==> src/rtl/path_sequencer.sv <==
// Path sequencer: holds a packed node path and steps prev/curr/next pointers on node_adv.
// Optional sentinel termination on END_NODE is enabled with `define PATH_SENTINEL_EN.
module path_sequencer #(
   parameter int NODE_W    = 5,
   parameter int MAX_NODES = 14,
   parameter int IDX_W     = $clog2(MAX_NODES + 1),
   parameter int END_NODE  = 6
) (
   input  logic                          node_clk,
   input  logic                          reset,
   input  logic [NODE_W*MAX_NODES-1:0]   path_in,
   input  logic [IDX_W-1:0]              path_len,
   input  logic                          path_valid,
   output logic                          path_ready,
   input  logic                          node_adv,
   input  logic                          abort,
   output logic [NODE_W-1:0]             prev_node,
   output logic [NODE_W-1:0]             curr_node,
   output logic [NODE_W-1:0]             next_node,
   output logic [IDX_W-1:0]              node_idx,
   output logic                          busy,
   output logic                          path_done,
   output logic                          new_path,
   output logic                          len_err,
   output logic [1:0]                    fsm_state
);

   // Load handshake: a load happens on any edge where path_valid && path_ready;
   // path_ready is a pure function of state, so it never depends on path_valid.
   typedef enum logic [1:0] {
      IDLE = 2'd0,
      RUN  = 2'd1,
      DONE = 2'd2
   } state_t;

   state_t                        state_q, state_d;
   logic [NODE_W*MAX_NODES-1:0]   path_q;
   logic [IDX_W-1:0]              len_q;
   logic [NODE_W-1:0]             prev_q, curr_q, next_q;
   logic [IDX_W-1:0]              idx_q;
   logic                          done_q;
   logic                          len_err_q;

   logic                          len_ok;
   logic                          load_req;
   logic                          load_go;
   logic                          load_bad;
   logic                          load_end;
   logic                          adv_go;
   logic                          reach_end;
   logic [IDX_W-1:0]              idx_inc;
   logic [IDX_W-1:0]              last_idx;
   logic [IDX_W:0]                idx2;
   logic [NODE_W-1:0]             sel_node;

   always_comb begin
      len_ok   = (path_len >= IDX_W'(2)) && (path_len <= IDX_W'(MAX_NODES));
      load_req = path_valid && path_ready;
      load_go  = load_req && len_ok;
      load_bad = load_req && !len_ok;
      adv_go   = (state_q == RUN) && node_adv && !abort;
      idx_inc  = idx_q + IDX_W'(1);
      last_idx = len_q - IDX_W'(1);
      idx2     = {1'b0, idx_q} + (IDX_W + 1)'(2);
`ifdef PATH_SENTINEL_EN
      load_end  = (path_in[NODE_W-1:0] == NODE_W'(END_NODE));
      reach_end = adv_go && ((idx_inc == last_idx) || (next_q == NODE_W'(END_NODE)));
`else
      load_end  = 1'b0;
      reach_end = adv_go && (idx_inc == last_idx);
`endif
   end

   // Look-ahead node mux; only in-range slots exist, so no out-of-range read is possible.
   always_comb begin
      sel_node = '0;
      for (int k = 0; k < MAX_NODES; k++) begin
         if (idx2 == (IDX_W + 1)'(k)) sel_node = path_q[k*NODE_W +: NODE_W];
      end
   end

   always_comb begin
      state_d = state_q;
      case (state_q)
         IDLE, DONE: begin
            if (load_go) state_d = load_end ? DONE : RUN;
         end
         RUN: begin
            if (abort)          state_d = IDLE;
            else if (reach_end) state_d = DONE;
         end
         default: state_d = IDLE;
      endcase
   end

   always_ff @(posedge node_clk) begin
      if (reset) state_q <= IDLE;
      else       state_q <= state_d;
   end

   always_ff @(posedge node_clk) begin
      if (reset) begin
         path_q    <= '0;
         len_q     <= '0;
         prev_q    <= '0;
         curr_q    <= '0;
         next_q    <= '0;
         idx_q     <= '0;
         done_q    <= 1'b0;
         len_err_q <= 1'b0;
      end else begin
         done_q    <= 1'b0;
         len_err_q <= load_bad;
         if (load_go) begin
            path_q <= path_in;
            len_q  <= path_len;
            prev_q <= path_in[0 +: NODE_W];
            curr_q <= path_in[0 +: NODE_W];
            next_q <= path_in[NODE_W +: NODE_W];
            idx_q  <= '0;
            done_q <= load_end;
         end else if (adv_go) begin
            idx_q  <= idx_inc;
            prev_q <= curr_q;
            curr_q <= next_q;
            // Past the end of the path the look-ahead holds the last node.
            if (idx2 < {1'b0, len_q}) next_q <= sel_node;
            done_q <= reach_end;
         end
      end
   end

   always_comb begin
      path_ready = (state_q == IDLE) || (state_q == DONE);
      busy       = (state_q == RUN);
      new_path   = (state_q == DONE);
      path_done  = done_q;
      len_err    = len_err_q;
      prev_node  = prev_q;
      curr_node  = curr_q;
      next_node  = next_q;
      node_idx   = idx_q;
      fsm_state  = state_q;
   end

endmodule

==> config.mk <==
export PLATFORM = asap7
export DESIGN_NAME = path_sequencer
export DESIGN_NICKNAME = d
export VERILOG_FILES = /design/src/rtl/path_sequencer.sv
export SDC_FILE = /design/constraint.sdc
export NUM_CORES = 1
export LEC_CHECK = 0
export BUFFER_PORTS_ARGS = -buffer_cell BUFx4_ASAP7_75t_R
export CAP_MARGIN = 20
export CORE_MARGIN = 2
export CORE_UTILIZATION = 32
export CORNER = TC
export DETAILED_ROUTE_END_ITERATION = 12
export PLACE_DENSITY = 0.62
export SETUP_SLACK_MARGIN = 2.0
export SLEW_MARGIN = 20
export SYNTH_ARGS = -nofsm -noshare
export SYNTH_HDL_FRONTEND = slang
export SYNTH_SLANG_ARGS = --single-unit
==> constraint.sdc <==
# times in ps, capacitances in fF
create_clock -name node_clk -period 652 [get_ports node_clk]
set_clock_uncertainty 15 [all_clocks]
set_input_delay 65.2 -clock node_clk [delete_from_list [all_inputs] [get_ports node_clk]]
set_output_delay 65.2 -clock node_clk [all_outputs]
set_load 0.5 [all_outputs]
==> asap7_excerpts/config.mk <==
# From asap7/config.mk (excerpt)
# The design's config.mk overrides what is set with ?=.
export DONT_USE_CELLS          = *x1p*_ASAP7* *xp*_ASAP7*
export DONT_USE_CELLS          += SDF* ICG*
export MIN_ROUTING_LAYER       ?= M2
export MIN_CLK_ROUTING_LAYER   ?= M4
export MAX_ROUTING_LAYER       ?= M7
==> asap7_excerpts/tech.lef <==
# From asap7/lef/asap7_tech_1x_201209.lef (excerpt)
LAYER M1
  TYPE ROUTING ;
  DIRECTION VERTICAL ;
  PITCH 0.036 ;
  WIDTH 0.018 ;
END M1
LAYER M2
  TYPE ROUTING ;
  DIRECTION HORIZONTAL ;
  WIDTH 0.018 ;
  PITCH 0.045 0.036 ;
END M2
LAYER M3
  TYPE ROUTING ;
  DIRECTION VERTICAL ;
  PITCH 0.036 ;
  WIDTH 0.018 ;
END M3
LAYER M4
  TYPE ROUTING ;
  DIRECTION HORIZONTAL ;
  PITCH 0.048 ;
  WIDTH 0.024 ;
END M4
LAYER M5
  TYPE ROUTING ;
  DIRECTION VERTICAL ;
  PITCH 0.048 ;
  WIDTH 0.024 ;
END M5
LAYER M6
  TYPE ROUTING ;
  DIRECTION HORIZONTAL ;
  PITCH 0.064 ;
  WIDTH 0.032 ;
END M6
LAYER M7
  TYPE ROUTING ;
  DIRECTION VERTICAL ;
  PITCH 0.064 ;
  WIDTH 0.032 ;
  TYPE ROUTING ;
  DIRECTION VERTICAL ;
END M7
# From asap7/lef/asap7sc7p5t_28_R_1x_220121a.lef (excerpt)
SITE asap7sc7p5t
  CLASS CORE ;
  SIZE 0.054 BY 0.270 ;
END asap7sc7p5t
==> asap7_excerpts/setRC.tcl <==
# From asap7/setRC.tcl (excerpt)
# Resistance in kohm and capacitance in fF, per um of wire. Final timing uses extracted values instead.
set_layer_rc -layer M2 -resistance 4.62311E-02 -capacitance 1.84542E-01
set_layer_rc -layer M3 -resistance 3.63251E-02 -capacitance 1.53955E-01
set_layer_rc -layer M4 -resistance 2.03083E-02 -capacitance 1.89434E-01
set_layer_rc -layer M5 -resistance 1.93005E-02 -capacitance 1.71593E-01
set_layer_rc -layer M6 -resistance 1.18619E-02 -capacitance 1.76146E-01
set_layer_rc -layer M7 -resistance 1.25311E-02 -capacitance 1.47030E-01
set_wire_rc -signal -resistance 3.23151E-02 -capacitance 1.73323E-01
set_wire_rc -clock -resistance 5.13971E-02 -capacitance 1.44549E-01
==> asap7_excerpts/cells.lib <==
/* Parts of the Liberty data used for synthesis and timing (excerpt, values as in the source). It
   holds, for a selection of cell families, the type with the most instances after synthesis of run
   1. It also covers part of the worst setup path after layout of run 1. Delay tables are given for
   some arcs of that path. All files have the units and conditions of the first. Other cells,
   attributes and tables are omitted. */
/* asap7/lib/NLDM/asap7sc7p5t_INVBUF_RVT_TT_nldm_220122.lib.gz */
library (asap7sc7p5t_INVBUF_RVT_TT_nldm_211120) {
  delay_model : table_lookup;
  capacitive_load_unit (1,ff);
  leakage_power_unit : "1pW";
  time_unit : "1ps";
  voltage_unit : "1V";
  nom_temperature : 25;
  nom_voltage : 0.7;
  operating_conditions (PVT_0P7V_25C) {
    process : 1;
    temperature : 25;
    voltage : 0.7;
  }
  lu_table_template (delay_template_7x7_x1) {
    variable_1 : input_net_transition;
    variable_2 : total_output_net_capacitance;
  }
  cell (BUFx2_ASAP7_75t_R) {
    area : 0.0729;
    leakage_power () {
      value : 136.426;
    }
    pin (Y) {
      direction : output;
      function : "A";
    }
    pin (A) {
      direction : input;
      capacitance : 0.534279;
      rise_capacitance : 0.534279;
      fall_capacitance : 0.53423;
    }
  }
  cell (BUFx6f_ASAP7_75t_R) {
    area : 0.1458;
    pin (Y) {
      direction : output;
      function : "A";
      timing () {
        related_pin : "A";
        timing_sense : positive_unate;
        timing_type : combinational;
        cell_fall (delay_template_7x7_x1) {
          index_1 ("5, 10, 20, 40, 80, 160, 320");
          index_2 ("2.88, 5.76, 11.52, 23.04, 46.08, 92.16, 184.32");
          values ( \
            "15.8558, 18.1043, 21.8641, 28.5753, 41.4033, 66.7055, 117.228", \
            "17.6858, 19.9362, 23.7036, 30.4251, 43.2495, 68.5685, 119.083", \
            "21.2604, 23.4789, 27.2467, 33.9522, 46.7578, 72.028, 122.543", \
            "27.2737, 29.6023, 33.501, 40.2615, 53.0502, 78.4474, 128.971", \
            "35.5785, 38.1133, 42.1747, 49.1103, 61.9839, 87.2891, 137.748", \
            "46.8189, 49.6562, 54.0969, 61.3466, 74.2953, 99.6163, 150.213", \
            "62.2754, 65.5446, 70.569, 78.3292, 91.6669, 116.761, 167" \
          );
        }
      }
    }
    pin (A) {
      direction : input;
      capacitance : 1.20287;
      rise_capacitance : 1.20169;
      fall_capacitance : 1.20287;
    }
  }
  cell (INVx1_ASAP7_75t_R) {
    area : 0.04374;
    leakage_power () {
      value : 51.1588;
    }
    pin (Y) {
      direction : output;
      function : "!A";
    }
    pin (A) {
      direction : input;
      capacitance : 0.619928;
      rise_capacitance : 0.619928;
      fall_capacitance : 0.619647;
    }
  }
}
/* asap7/lib/NLDM/asap7sc7p5t_OA_RVT_TT_nldm_211120.lib.gz */
library (asap7sc7p5t_OA_RVT_TT_nldm_211120) {
  cell (OA211x2_ASAP7_75t_R) {
    area : 0.11664;
    leakage_power () {
      value : 158.446;
    }
    pin (Y) {
      direction : output;
      function : "(A1 * B * C) + (A2 * B * C)";
    }
    pin (A1) {
      direction : input;
      capacitance : 0.488092;
      rise_capacitance : 0.483123;
      fall_capacitance : 0.488092;
    }
    pin (A2) {
      direction : input;
      capacitance : 0.516908;
      rise_capacitance : 0.516651;
      fall_capacitance : 0.516908;
    }
    pin (B) {
      direction : input;
      capacitance : 0.393812;
      rise_capacitance : 0.393812;
      fall_capacitance : 0.387549;
    }
    pin (C) {
      direction : input;
      capacitance : 0.404454;
      rise_capacitance : 0.404454;
      fall_capacitance : 0.395856;
    }
  }
}
/* asap7/lib/NLDM/asap7sc7p5t_SEQ_RVT_TT_nldm_220123.lib */
library (asap7sc7p5t_SEQ_RVT_TT_nldm_220123) {
  cell (DFFHQNx1_ASAP7_75t_R) {
    area : 0.2916;
    leakage_power () {
      value : 229.737;
    }
    pin (QN) {
      direction : output;
      function : "IQN";
    }
    pin (CLK) {
      direction : input;
      capacitance : 0.474736;
      rise_capacitance : 0.474467;
      fall_capacitance : 0.474736;
    }
    pin (D) {
      direction : input;
      capacitance : 0.558822;
      rise_capacitance : 0.558822;
      fall_capacitance : 0.555706;
    }
    ff (IQN,IQNN) {
      clocked_on : "CLK";
      next_state : "!D";
    }
  }
}
/* asap7/lib/NLDM/asap7sc7p5t_SIMPLE_RVT_TT_nldm_211120.lib.gz */
library (asap7sc7p5t_SIMPLE_RVT_TT_nldm_211120) {
  lu_table_template (delay_template_7x7_x1) {
    variable_1 : input_net_transition;
    variable_2 : total_output_net_capacitance;
  }
  cell (NAND2x1_ASAP7_75t_R) {
    area : 0.08748;
    leakage_power () {
      value : 91.2355;
    }
    pin (Y) {
      direction : output;
      function : "(!A) + (!B)";
      timing () {
        related_pin : "B";
        timing_sense : negative_unate;
        timing_type : combinational;
        cell_rise (delay_template_7x7_x1) {
          index_1 ("5, 10, 20, 40, 80, 160, 320");
          index_2 ("0.72, 1.44, 2.88, 5.76, 11.52, 23.04, 46.08");
          values ( \
            "8.419, 11.4826, 17.3441, 28.825, 51.5979, 97.0323, 187.847", \
            "10.162, 13.1686, 19.0423, 30.5922, 53.3917, 98.8044, 189.635", \
            "13.3084, 16.7799, 22.6515, 34.1504, 57.0868, 102.469, 193.251", \
            "17.7759, 22.5123, 29.8862, 41.8162, 64.6018, 110.272, 200.694", \
            "24.1527, 30.6965, 40.686, 55.8825, 79.3889, 124.63, 215.237", \
            "33.4962, 42.2914, 56.0224, 77.1194, 108.249, 155.287, 246.146", \
            "47.5216, 58.9688, 78.0247, 106.629, 149.89, 212.137, 307.112" \
          );
        }
      }
    }
    pin (A) {
      direction : input;
      capacitance : 0.990183;
      rise_capacitance : 0.990183;
      fall_capacitance : 0.953971;
    }
    pin (B) {
      direction : input;
      capacitance : 0.990331;
      rise_capacitance : 0.988843;
      fall_capacitance : 0.990331;
    }
  }
}
# ---- After elaboration in Yosys (flattened, before gate mapping)
# Cells that the tools add are included.
dict set report totals {
  reg_bits 97
  in_bits 79
  out_inout_bits 26
  wordCells 78
}
dict set report classes {
  add_sub_neg 3
  order_cmp 3
  eq_ne 18
  n_mux 25
  n_bitwise 1
  n_reduce_logical 19
}
# op n
set op_table {}
lappend op_table {{$mux 5} 21}
lappend op_table {{$eq 5x4->1 const B} 6}
lappend op_table {{$eq 5x3->1 const B} 4}
lappend op_table {{$eq 5x2->1 const B} 2}
lappend op_table {{$logic_and 1x1->1} 7}
lappend op_table {{$mux 2} 3}
lappend op_table {{$add 4x2->5 const B} 1}
lappend op_table {{$eq 5x1->1 const B} 1}
lappend op_table {{$logic_not 5->1} 1}
lappend op_table {{$lt 5x4->1} 1}
lappend op_table {{$add 4x1->4 const B} 1}
lappend op_table {{$eq 4x4->1} 1}
lappend op_table {{$ge 4x2->1 const B} 1}
lappend op_table {{$le 4x4->1 const B} 1}
lappend op_table {{$pmux 2 s2} 1}
lappend op_table {{$reduce_and 2->1} 2}
lappend op_table {{$reduce_bool 2->1} 2}
lappend op_table {{$reduce_or 2->1} 2}
lappend op_table {{$sub 4x1->4 const B} 1}
lappend op_table {{$ne 3x2->1 const B} 1}
lappend op_table {{$reduce_or 3->1} 1}
lappend op_table {{$eq 2x1->1 const B} 1}
lappend op_table {{$eq 2x2->1 const B} 1}
lappend op_table {{$logic_not 1->1} 2}
lappend op_table {{other kinds (4)} 4}

# ---- Logic depth before layout (Yosys ltp)
# Gate-level depths: netlist of run 1.
dict set report logic_depth {
  word_depth 19
  depth_mapped 8
}

# ---- Worst setup path after synthesis of run 1
# No wires, ideal clock.
dict set report synth_path {
  path_type {flip-flop to flip-flop}
  startpoint {register idx_q[2] (netlist: node_idx[2])}
  endpoint {register state_q[0] (netlist: fsm_state[0])}
  t_arrival_ps 249.1
  t_required_ps 616.3
  path_slack_ps 367.3
  path_stages_with_launch 7
  path_buffers 1
  period_less_slack_ps 284.7
  cell_sequence {DFFHQNx1 -> BUFx6f -> XOR2x2 -> XNOR2x2 -> AND5x1 -> OR4x1 -> AOI21x1}
}
dict set report synth_between {
  elab_chain_len 5
}
# element line_no
set synth_rtl {}
lappend synth_rtl {{from (decl)} 40} ;# logic [IDX_W-1:0] idx_q;
lappend synth_rtl {{from (signal assigned)} 123} ;# idx_q <= idx_inc;
lappend synth_rtl {{$add 4x1->4} 62} ;# idx_inc = idx_q + IDX_W'(1);
lappend synth_rtl {{$eq 4x4->1} 70} ;# reach_end = adv_go && (idx_inc == last_idx);
lappend synth_rtl {{$logic_and 1x1->1} 70}
lappend synth_rtl {{$ne 3x2->1 (no line)} --}
lappend synth_rtl {{$reduce_and 2->1 (no line)} --}
lappend synth_rtl {{to (signal assigned)} 98} ;# else state_q <= state_d;
lappend synth_rtl {{to (decl)} 36} ;# state_t state_q, state_d;
# No other way between the ends.
# A chain may end at the register's enable or synchronous reset.

# ---- Final worst setup path of run 1
dict set report layout_path {
  startpoint {register state_q[0] (netlist: fsm_state[0])}
  endpoint {register path_q[55]}
}
dict set report layout_between {
  elab_chain_len 4
  word_cells_on_any_way 5
  classes_between {eq/ne (1); reduce/logical (4)}
}
# element line_no
set layout_rtl {}
lappend layout_rtl {{$eq 2x2->1 or $logic_not 2->1 (tied branches)} 134} ;# path_ready = (state_q == IDLE) || (state_q == DONE);
lappend layout_rtl {{$logic_or 1x1->1 *} 134}
lappend layout_rtl {{$logic_and 1x1->1 *} 58} ;# load_req = path_valid && path_ready;
lappend layout_rtl {{$logic_and 1x1->1 *} 59} ;# load_go = load_req && len_ok;
lappend layout_rtl {{to (signal assigned)} 115} ;# path_q <= path_in;
lappend layout_rtl {{to (decl)} 37} ;# logic [NODE_W*MAX_NODES-1:0] path_q;
# Mark *: on every way between the ends. The rest lies on a longest branch, timed or not.

# ---- Cells and area after synthesis of run 1, for the excerpt's cell types
# cell n total_area_um2
set synth_cell_usage {}
lappend synth_cell_usage {DFFHQNx1 87 25.369}
lappend synth_cell_usage {NAND2x1 81 7.086}
lappend synth_cell_usage {OA211x2 80 9.331}
lappend synth_cell_usage {INVx1 30 1.312}
lappend synth_cell_usage {BUFx2 22 1.604}
lappend synth_cell_usage {BUFx6f 4 0.583}
lappend synth_cell_usage {{other types (37)} 155 17.715}
lappend synth_cell_usage {{all cells} 459 63.000}

# ---- Slew, load and delay along the final worst setup path of run 1
# Extracted parasitics: loads include the wires, and delays are computed at the effective capacitance, not at the whole load.
dict set report layout_path_start {
  path_type {flip-flop to flip-flop}
  launch_clk_at_ps 65.2
}
# cell pins edges input_wire_delay_ps input_transition_ps load_fF arc_delay_ps
set layout_path_arcs {}
lappend layout_path_arcs {DFFHQNx1 {CLK to QN} {rise to rise} 0.0 25.5 5.69 78.8}
lappend layout_path_arcs {NAND2x1 {A to Y} {rise to fall} 1.1 62.1 2.12 21.4}
lappend layout_path_arcs {OR3x2 {A to Y} {fall to fall} 0.3 23.7 43.25 96.7}
lappend layout_path_arcs {BUFx6f {A to Y} {fall to fall} 28.5 193.9 83.02 69.1}
lappend layout_path_arcs {NAND2x1 {B to Y} {fall to rise} 61.4 212.9 0.70 37.9}
lappend layout_path_arcs {OA211x2 {B to Y} {rise to rise} 0.1 40.8 0.77 33.5}
dict set report layout_capture {
  t_arrival_ps 493.8
  t_required_ps 689.7
  path_slack_ps 195.9
}

==> results of run 1 <==
routing by layer:
metal / vias to the layer above / routed length, um / track usage (%)
M3: 233 / 673 / 10.2
M2: 2409 / 610 / 12.4
M6: 0 / 0 / 0
M1: 1790 / - / -
M5: 2 / 82 / 2.21
M7: - / 0 / 0
M4: 60 / 157 / 3.11
worst reg2reg max path, stage delays in order (launching register included):
cell,delay (ps)
DFFHQNx1,79
NAND2x1,22
OR3x2,97
BUFx6f,98
NAND2x1,99
OA211x2,34
flip-flops by register name, indices dropped and copies added, names as in the netlist:
| register | flops |
|---|---|
| len_q | 4 |
| prev_node | 5 |
| path_q | 60 |
| next_node | 5 |
| path_done | 1 |
| len_err | 1 |
| curr_node | 5 |
| fsm_state | 2 |
| node_idx | 4 |
power groups by stage:
stage	clock [mW]	combinational, mW	sequential [mW]
floorplan	0	0.0576	0.190
global placement	0	0.0766	0.192
detailed placement	0	0.0775	0.192
CTS	0.126	0.0780	0.186
global route	0.130	0.0820	0.187
finish	0.124	0.0779	0.186
cells in the mapped netlist, drive strengths merged:
| cell | n | share of area (%) |
|---|---|---|
| AND5 | 2 | 0.37 |
| AND2 | 17 | 2.4 |
| AOI211 | 2 | 0.56 |
| AOI21 | 5 | 0.93 |
| OA22 | 14 | 3.2 |
| AND3 | 5 | 0.69 |
| BUF | 37 | 5.2 |
| OR3 | 9 | 1.3 |
| NOR2 | 2 | 0.28 |
| OR2 | 12 | 1.8 |
| AO221 | 4 | 0.93 |
| AO32 | 2 | 0.39 |
| INV | 35 | 2.6 |
| XNOR2 | 7 | 1.9 |
| XOR2 | 2 | 0.51 |
| NOR3 | 1 | 0.25 |
| OR4 | 8 | 1.3 |
| AO31 | 1 | 0.37 |
| AOI221 | 1 | 0.32 |
| OA211 | 80 | 15 |
| OA21 | 13 | 2.1 |
| OAI22 | 1 | 0.23 |
| OAI21 | 6 | 1.1 |
| AOI22 | 1 | 0.23 |
| AND4 | 6 | 0.97 |
| OA222 | 6 | 1.7 |
| MAJ | 1 | 0.23 |
| NAND2 | 82 | 11 |
| AO21 | 9 | 1.2 |
| OA31 | 1 | 0.35 |
| DFFHQN | 87 | 40 |
repair_timing:
| item | in CTS | in global routing |
|---|---|---|
| hold buffers | 1 | 0 |
| setup buffers | 0 | 0 |
| endpoints found under the hold margin | 1 | 0 |
through the flow:
step	cell area (um^2)	cells	hold slack (ps)	power, mW
after global placement	73.5	629	57.4	0.269
final	75.9	646	15.3	0.388
after global routing	75.9	646	11.9	0.399
after detailed placement	73.5	629	56.2	0.270
after CTS	75.9	646	13.4	0.390
after floorplan	63.0	459	44.9	0.247
layout make-up:
cell class | count | share of cell area, %
Multi-Input combinational cell | 300 | 43.1
Sequential cell | 87 | 33.4
Timing Repair Buffer | 106 | 14.3
Tap cell | 102 | 3.92
Clock buffer | 15 | 3.02
Inverter | 35 | 2.17
Clock inverter | 1 | 0.134
kinds of logic (layout without fill, tap and decap cells):
logic type	Yosys count	count (layout)	synth area share, %
compound gates	146	146	28.5
simple gates	144	144	20.8
buf+inv	72	157	7.82
xor+xnor	9	9	2.36
flops	87	87	40.3
fa+ha+maj	1	1	0.231
worst min path at each step:
stage	start	to	slack (ps)
2_1_floorplan	reset	fsm_state[0]	45
4_1_cts	abort	fsm_state[0]	13
5_1_grt	abort	fsm_state[0]	12
3_3_place_gp	next_node[0]	next_node[0]	57
3_5_place_dp	next_node[4]	next_node[4]	56
6_report	abort	fsm_state[0]	15
==> impl_metrics.tcl, run 1 <==
set metrics [dict create \
    hold_depth 3 \
    switching_share_pct 24.8 \
    cpMaxStageDelayCell "OR3x2" \
    clock-sinks 87 \
    placementRows 51 \
    fill_cells 938 \
    worstSkewPairLatency_ps 66 \
    status "finished, final reports clean" \
    layout_common_cells "BUFx4 (113), DFFHQNx1 (87), NAND2x1 (81), OA211x2 (80), INVx1 (29)" \
    n_antenna_cell 0 \
    seqPwrFrac_pct 47.9 \
    path_class "flop to flop" \
    rr_startpoint "fsm_state[0]" \
    crit_start "fsm_state[0]" \
    maxCapViolCount 0 \
    synth_nets 538 \
    post-place-ws_ps 221 \
    power.density_nw_per_um2 5110 \
    dp_hpwl_um 1130 \
    initial_core_util_pct 32.8 \
    hp-class "primary input to flop" \
    layout_commonest_cell "BUFx4" \
    clockBufferDepth 2 \
    drt_iter0_drc 131 \
    hold_viol_final 0 \
    overflow 0 \
    nNetsFinal 618 \
    synthCells 459 \
    ant_nets 0 \
    io_buffers 104 \
    synth_area_per_cell_um2 0.137 \
    clkTransAtPathRegs_ps 25 \
    cts_root_buffer "BUFx4" \
    r2r.worst_path.cells 5 \
    yosysSeqAreaShare_pct 40.3 \
    htreeDepth 3 \
    die_w_um 18.0 \
    r2r_setup_slack_ps 196 \
    routedWlPerCell_um 2.36 \
    critical_path.top_delay_family "simple AND/OR/NAND/NOR gates" \
    area_growth_pct 20.5 \
    crit_top_cell "NAND2x1" \
    numCtsBuffers 9 \
    drive_above_1_share_pct 52.2 \
    ctsResizeCount 0 \
    grt_use_total_pct 5.65 \
    critical_path_arrival_ps 494 \
    rsz0062_at_grt "false" \
    multi_input_area_um2 32.7 \
    path_depth 5 \
    period_share_pct 70.0 \
    syn_area_um2 63.0 \
    slew-limit-headroom_pct 26.6 \
    min_period_ps 456 \
    slowest_delay_ps 97 \
    io_pins 105 \
    worstPathRequired_ps 690 \
    crit_path_end_kind "flop" \
    core_um2 192 \
    cp-start-kind "flop" \
    setup_slack_ps 196 \
    share_comb_of_total_power_pct 20.1 \
    drc 0 \
    irDropWorstVdd_uv 1510 \
    max_freq_mhz 2190 \
    grt_max_degree 98 \
    vias 4494 \
    cp-endpoint "path_q[55]" \
    setup_violations 0 \
    final_util_pct 39.6 \
    cts_tree "built" \
    wirelength_um 1520 \
    die_h_um 18.0 \
    fin_setup_tns_ps 0 \
    grt_pass1_wl_um 2320 \
    yosys.cell_types.count 43 \
    yosys_warnings 1 \
    cp_num_buf_inv 1 \
    power_leakage_nw 69.2 \
    p_int_mw 0.291 \
    ys_ff_latch 87 \
    vias_per_cell 6.96 \
    tightest_slew_ps 235 \
    seqCellArea_um2 25.4 \
    grt_pass1_vias 4212 \
    final-max-slew-violation-count 0 \
    first_pass_iters 4 \
    cp_max_fo 97 \
    switchingPower_mw 0.0962 \
    die-area_um2 325 \
    clkPwrFrac_pct 32.0 \
    path_cells "NAND2x1 -> OR3x2 -> BUFx6f -> NAND2x1 -> OA211x2" \
    reg2reg_to "path_q[55]" \
    place_congestion 0.535 \
]
(Power assumes the default switching activity.)
==> inputs of run 2 (changes only) <==
==> constraint.sdc (replaced) <==
# times in ps, capacitances in fF
create_clock -name node_clk -period 425 [get_ports node_clk]
set_clock_uncertainty 15 [all_clocks]
set_input_delay 42.5 -clock node_clk [delete_from_list [all_inputs] [get_ports node_clk]]
set_output_delay 42.5 -clock node_clk [all_outputs]
set_load 0.5 [all_outputs]
==> impl_metrics.tcl, run 2 (synthesized netlist as in run 1, its figures left out) <==
set metrics [dict create \
    status "finished, final reports clean" \
    nNetsFinal 692 \
    initial_core_util_pct 32.8 \
    slowest_delay_ps 94 \
    min_period_ps 357 \
    drive_above_1_share_pct 57.9 \
    dp_hpwl_um 1180 \
    numCtsBuffers 9 \
    post-place-cells 636 \
    cp_num_buf_inv 2 \
    n_antenna_cell 0 \
    first_pass_iters 2 \
    grt_max_degree 78 \
    period_share_pct 84.1 \
    m3_length_um 707 \
    crit_top_cell "XNOR2x1" \
    drt_iter0_drc 177 \
    worstSkewPairLatency_ps 67 \
    path_cells "BUFx3 -> OR3x1 -> XNOR2x1 -> XNOR2x1 -> AND5x1 -> OR4x1 -> AOI21x1 -> BUFx2" \
    drc 0 \
    layout_commonest_cell "BUFx4" \
    die_h_um 18.0 \
    drt-m2-wl_um 663 \
    placementRows 51 \
    vias_per_cell 6.78 \
    area_growth_pct 28.3 \
    setup_violations 0 \
    max_freq_mhz 2800 \
    seqCellArea_um2 25.4 \
    cts_root_buffer "BUFx4" \
    clkTransAtPathRegs_ps 29 \
    clock-sinks 87 \
    critical_path_arrival_ps 397 \
    cpMaxStageDelayCell "DFFHQNx1" \
    maxCapViolCount 0 \
    place_congestion 0.550 \
    grt_use_total_pct 5.73 \
    cp_max_fo 12 \
    core_um2 192 \
    power_leakage_nw 73.6 \
    power.density_nw_per_um2 6870 \
    cts_tree "built" \
    io_pins 105 \
    tightest_slew_ps 214 \
    fin_setup_tns_ps 0 \
    rsz0062_at_grt "false" \
    vias 4882 \
    clockBufferDepth 2 \
    htreeDepth 3 \
    critical_path.top_delay_family "simple AND/OR/NAND/NOR gates" \
    final-max-slew-violation-count 0 \
    io_buffers 104 \
    multi_input_area_um2 32.7 \
    irDropWorstVdd_uv 2250 \
    wl_m4_um 122 \
    slew-limit-headroom_pct 33.1 \
    worstPathRequired_ps 464 \
    stdcell_count 720 \
    routedWlPerCell_um 2.17 \
    top_register "path_q" \
    grt_pass1_wl_um 2380 \
    largest_reg_flops 60 \
    overflow 0 \
    post-place-ws_ps 85.9 \
    layout_common_cells "BUFx4 (113), DFFHQNx1 (87), NAND2x1 (81), OA211x2 (80), BUFx2 (68)" \
    path_class "flop to flop" \
    final_util_pct 42.1 \
    setup_slack_ps 67.6 \
    ctsResizeCount 0 \
    die-area_um2 325 \
    ant_nets 0 \
    die_w_um 18.0 \
    crit_path_end_kind "flop" \
    hold_viol_final 0 \
    hp-class "primary input to flop" \
    grt_pass1_vias 4543 \
    wirelength_um 1560 \
    cp-start-kind "flop" \
    fill_cells 937 \
]
## run 2: cell types whose count changed in the layout (fill, tap and decap cells not counted), sizes merged
cell / previous run / this run
BUF: 121 / 189
INV: 36 / 41
CKINVDC: 0 / 1
## run 2: metrics by stage
| stage | area (um^2) | hold slack [ps] | power, mW |
|---|---|---|---|
| detailed placement | 74.1 | 52.9 | 0.414 |
| CTS | 80.8 | 5.74 | 0.560 |
| finish | 80.8 | 8.88 | 0.556 |
| global route | 80.8 | 3.59 | 0.574 |
| floorplan | 63.0 | 22.2 | 0.379 |
| global placement | 74.1 | 52.6 | 0.414 |
## run 2: repair_timing
item / in CTS / in global routing
hold buffers: 68 / 0
setup endpoints to repair: 0 / 0
endpoints found under the hold margin: 68 / 0
setup buffers: 0 / 0
## run 2: layer usage
layer	part of all wire, %	GRT usage (%)
M2	42	13.2
M3	45	10.7
M4	7.8	2.25
M5	4.5	1.99
M6	0	0
M7	0	0
## run 2: final cells by class
| class | count | share of cell area (%) |
|---|---|---|
| multi-input combinational | 300 | 40.5 |
| tap | 102 | 3.68 |
| timing repair buffer | 180 | 20.2 |
| clock buffer | 9 | 1.14 |
| inverter | 35 | 2.04 |
| sequential | 87 | 31.4 |
| clock inverter | 7 | 1.10 |
## run 2: worst register-to-register path: cells and delay by family, from the launching register on
kind                      cells  stage delay (ps)
and+or+nand+nor               3              107
DFF                           1               94
buffers and inverters         2               65
AOI/OAI and AO/OA             1               13
xor gates and xnor gates      2               52
## run 2: report_power, final
group	switching (mW)	leakage [nW]	internal (mW)
Combinational	0.0504	52.0	0.0794
Clock	0.0925	1.91	0.0480
Sequential	0.0171	19.6	0.268
Total	0.160	73.6	0.396
## run 2: final timing paths
path,startpoint,endpoint,slack (ps),cells after the start
worst max register to register,node_idx[0],fsm_state[0],68,8
worst min-delay path,path_in[6],next_node[1],9,4
worst max-delay path,node_idx[0],fsm_state[0],68,8
worst min register to register,next_node[0],next_node[0],57,2
==> inputs of run 3 (changes only) <==
--- a/config.mk
+++ b/config.mk
@@ -11,7 +11,7 @@
 export CORE_UTILIZATION = 32
 export CORNER = TC
 export DETAILED_ROUTE_END_ITERATION = 12
-export PLACE_DENSITY = 0.62
+export PLACE_DENSITY = 0.64
 export SETUP_SLACK_MARGIN = 2.0
 export SLEW_MARGIN = 20
 export SYNTH_ARGS = -nofsm -noshare
==> constraint.sdc (replaced) <==
# times in ps, capacitances in fF
create_clock -name node_clk -period 310 [get_ports node_clk]
set_clock_uncertainty 15 [all_clocks]
set_input_delay 31 -clock node_clk [delete_from_list [all_inputs] [get_ports node_clk]]
set_output_delay 31 -clock node_clk [all_outputs]
set_load 0.5 [all_outputs]
==> impl_metrics.tcl, run 3 (synthesized netlist as in run 1, its figures left out) <==
set metrics [dict create \
    hp-class "primary input to flop" \
    slowest_delay_ps 73 \
    setup_slack_ps 10.7 \
    placementRows 51 \
    status "finished, final reports clean" \
    hold_start "path_in[10]" \
    final-max-slew-violation-count 0 \
    post-place-ws_ps 9.26 \
    clkTransAtPathRegs_ps 27 \
    wirelength_um 1630 \
    first_pass_iters 4 \
    io_pins 105 \
    grt_use_total_pct 5.81 \
    cts_tree "built" \
    htreeDepth 3 \
    rr_startpoint "node_idx[0]" \
    cp_max_fo 8 \
    grt_pass1_vias 4669 \
    n_antenna_cell 0 \
    postCtsSetupRepairBufs 0 \
    path_class "flop to flop" \
    irDropWorstVdd_uv 2650 \
    cpMaxStageDelayCell "DFFHQNx1" \
    vias_per_cell 6.51 \
    worstPathRequired_ps 350 \
    reg2reg_to "next_node[2]" \
    area_growth_pct 38.5 \
    hold_viol_final 0 \
    max_freq_mhz 3340 \
    worstSkewPairLatency_ps 67 \
    top_register "path_q" \
    r2r_setup_slack_ps 11 \
    layout_common_cells "BUFx2 (130), BUFx4 (113), DFFHQNx1 (86), NAND2x1 (81), OA211x2 (80)" \
    drive_above_1_share_pct 62.6 \
    place_congestion 0.566 \
    period_share_pct 96.5 \
    vias 5170 \
    power.density_nw_per_um2 9650 \
    ant_nets 0 \
    initial_core_util_pct 32.8 \
    hold_depth 3 \
    power_leakage_nw 81.8 \
    cp-start-kind "flop" \
    dp_hpwl_um 1210 \
    hold_end "path_q[10]" \
    path_cells "BUFx3 -> NAND2x1 -> OR3x1 -> OA21x2 -> AO21x1 -> OAI21x1 -> AO32x2" \
    drt_iter0_drc 135 \
    clock-sinks 87 \
    drc 0 \
    io_buffers 104 \
    layout_commonest_cell "BUFx2" \
    die_h_um 18.0 \
    clockBufferDepth 2 \
    maxCapViolCount 0 \
    grt_pass1_wl_um 2430 \
    largest_reg_flops 60 \
    setup_violations 0 \
    routedWlPerCell_um 2.05 \
    cts_root_buffer "BUFx4" \
    numCtsBuffers 9 \
    die-area_um2 325 \
    critical_path_arrival_ps 339 \
    crit_path_end_kind "flop" \
    slew-limit-headroom_pct 67.5 \
    min_period_ps 299 \
    overflow 0 \
    tightest_slew_ps 104 \
    nNetsFinal 766 \
    r2r.worst_path.cells 7 \
    fin_setup_tns_ps 0 \
    core_um2 192 \
    grt_max_degree 55 \
    rsz0062_at_grt "false" \
    die_w_um 18.0 \
]
[run 3: cell count changes in the layout (fill, tap and decap cells not counted), sizes merged]
| cell | previous run | this run |
|---|---|---|
| BUF | 189 | 268 |
| CKINVDC | 1 | 0 |
| INV | 41 | 37 |
[run 3: worst max-delay path by stage]
stage / from / end / slack (ps) / depth (start not counted)
after floorplan: node_idx[2] / fsm_state[0] / 25 / 6
after detailed placement: node_idx[1] / next_node[2] / 9 / 6
after CTS: node_idx[1] / next_node[2] / 9 / 6
after global routing: node_idx[0] / next_node[2] / 5 / 7
after global placement: node_idx[1] / next_node[2] / 12 / 6
final: node_idx[0] / next_node[2] / 11 / 7
[run 3: metrics by stage]
stage | instance area (um^2) | power [mW] | cells | hold WS, ps | util (%)
2_1_floorplan | 63.0 | 0.520 | 459 | 10.7 | -
3_3_place_gp | 75.6 | 0.572 | 650 | 40.7 | 39.4
3_5_place_dp | 75.6 | 0.572 | 650 | 41.1 | 39.4
4_1_cts | 83.7 | 0.835 | 745 | 0.200 | 43.6
5_1_grt | 87.2 | 0.867 | 794 | 0.0494 | 45.5
6_report | 87.2 | 0.842 | 794 | 3.38 | 45.5
[run 3: layout make-up]
cell class | count | area [um^2]
Inverter | 35 | 1.65
Timing Repair Buffer | 254 | 22.2
Multi-Input combinational cell | 300 | 32.7
Tap cell | 102 | 2.97
Fill cell | 915 | 105
Clock inverter | 2 | 0.175
Sequential cell | 87 | 25.4
Clock buffer | 14 | 2.14
[run 3: layer usage]
metal,vias up,share of wire [%],global-route usage (%),wire length [um]
M7,-,0,0,0
M6,0,0,0,0
M5,0,5.7,2.35,93
M4,65,9.7,2.16,158
M3,260,45,10.5,727
M2,2757,40,13.5,647
M1,2088,-,-,-
[run 3: power by group]
part	switching, mW	internal, mW	total [mW]
combinational	0.0740	0.122	0.196
clock	0.117	0.139	0.256
sequential	0.0223	0.368	0.390
[run 3: what timing repair did]
item | 4_1_cts | 5_1_grt
hold buffers | 79 | 49
gates resized for setup | 0 | 1
hold endpoints to repair | 78 | 49
endpoints found under the setup margin | 0 | 2
[run 3: worst max-delay path: cells and delay by family (launching register included)]
family          cells  cell delay (ps)
compound gates      4              101
simple gates        2               62
buf+inv             1               36
flops               1               73
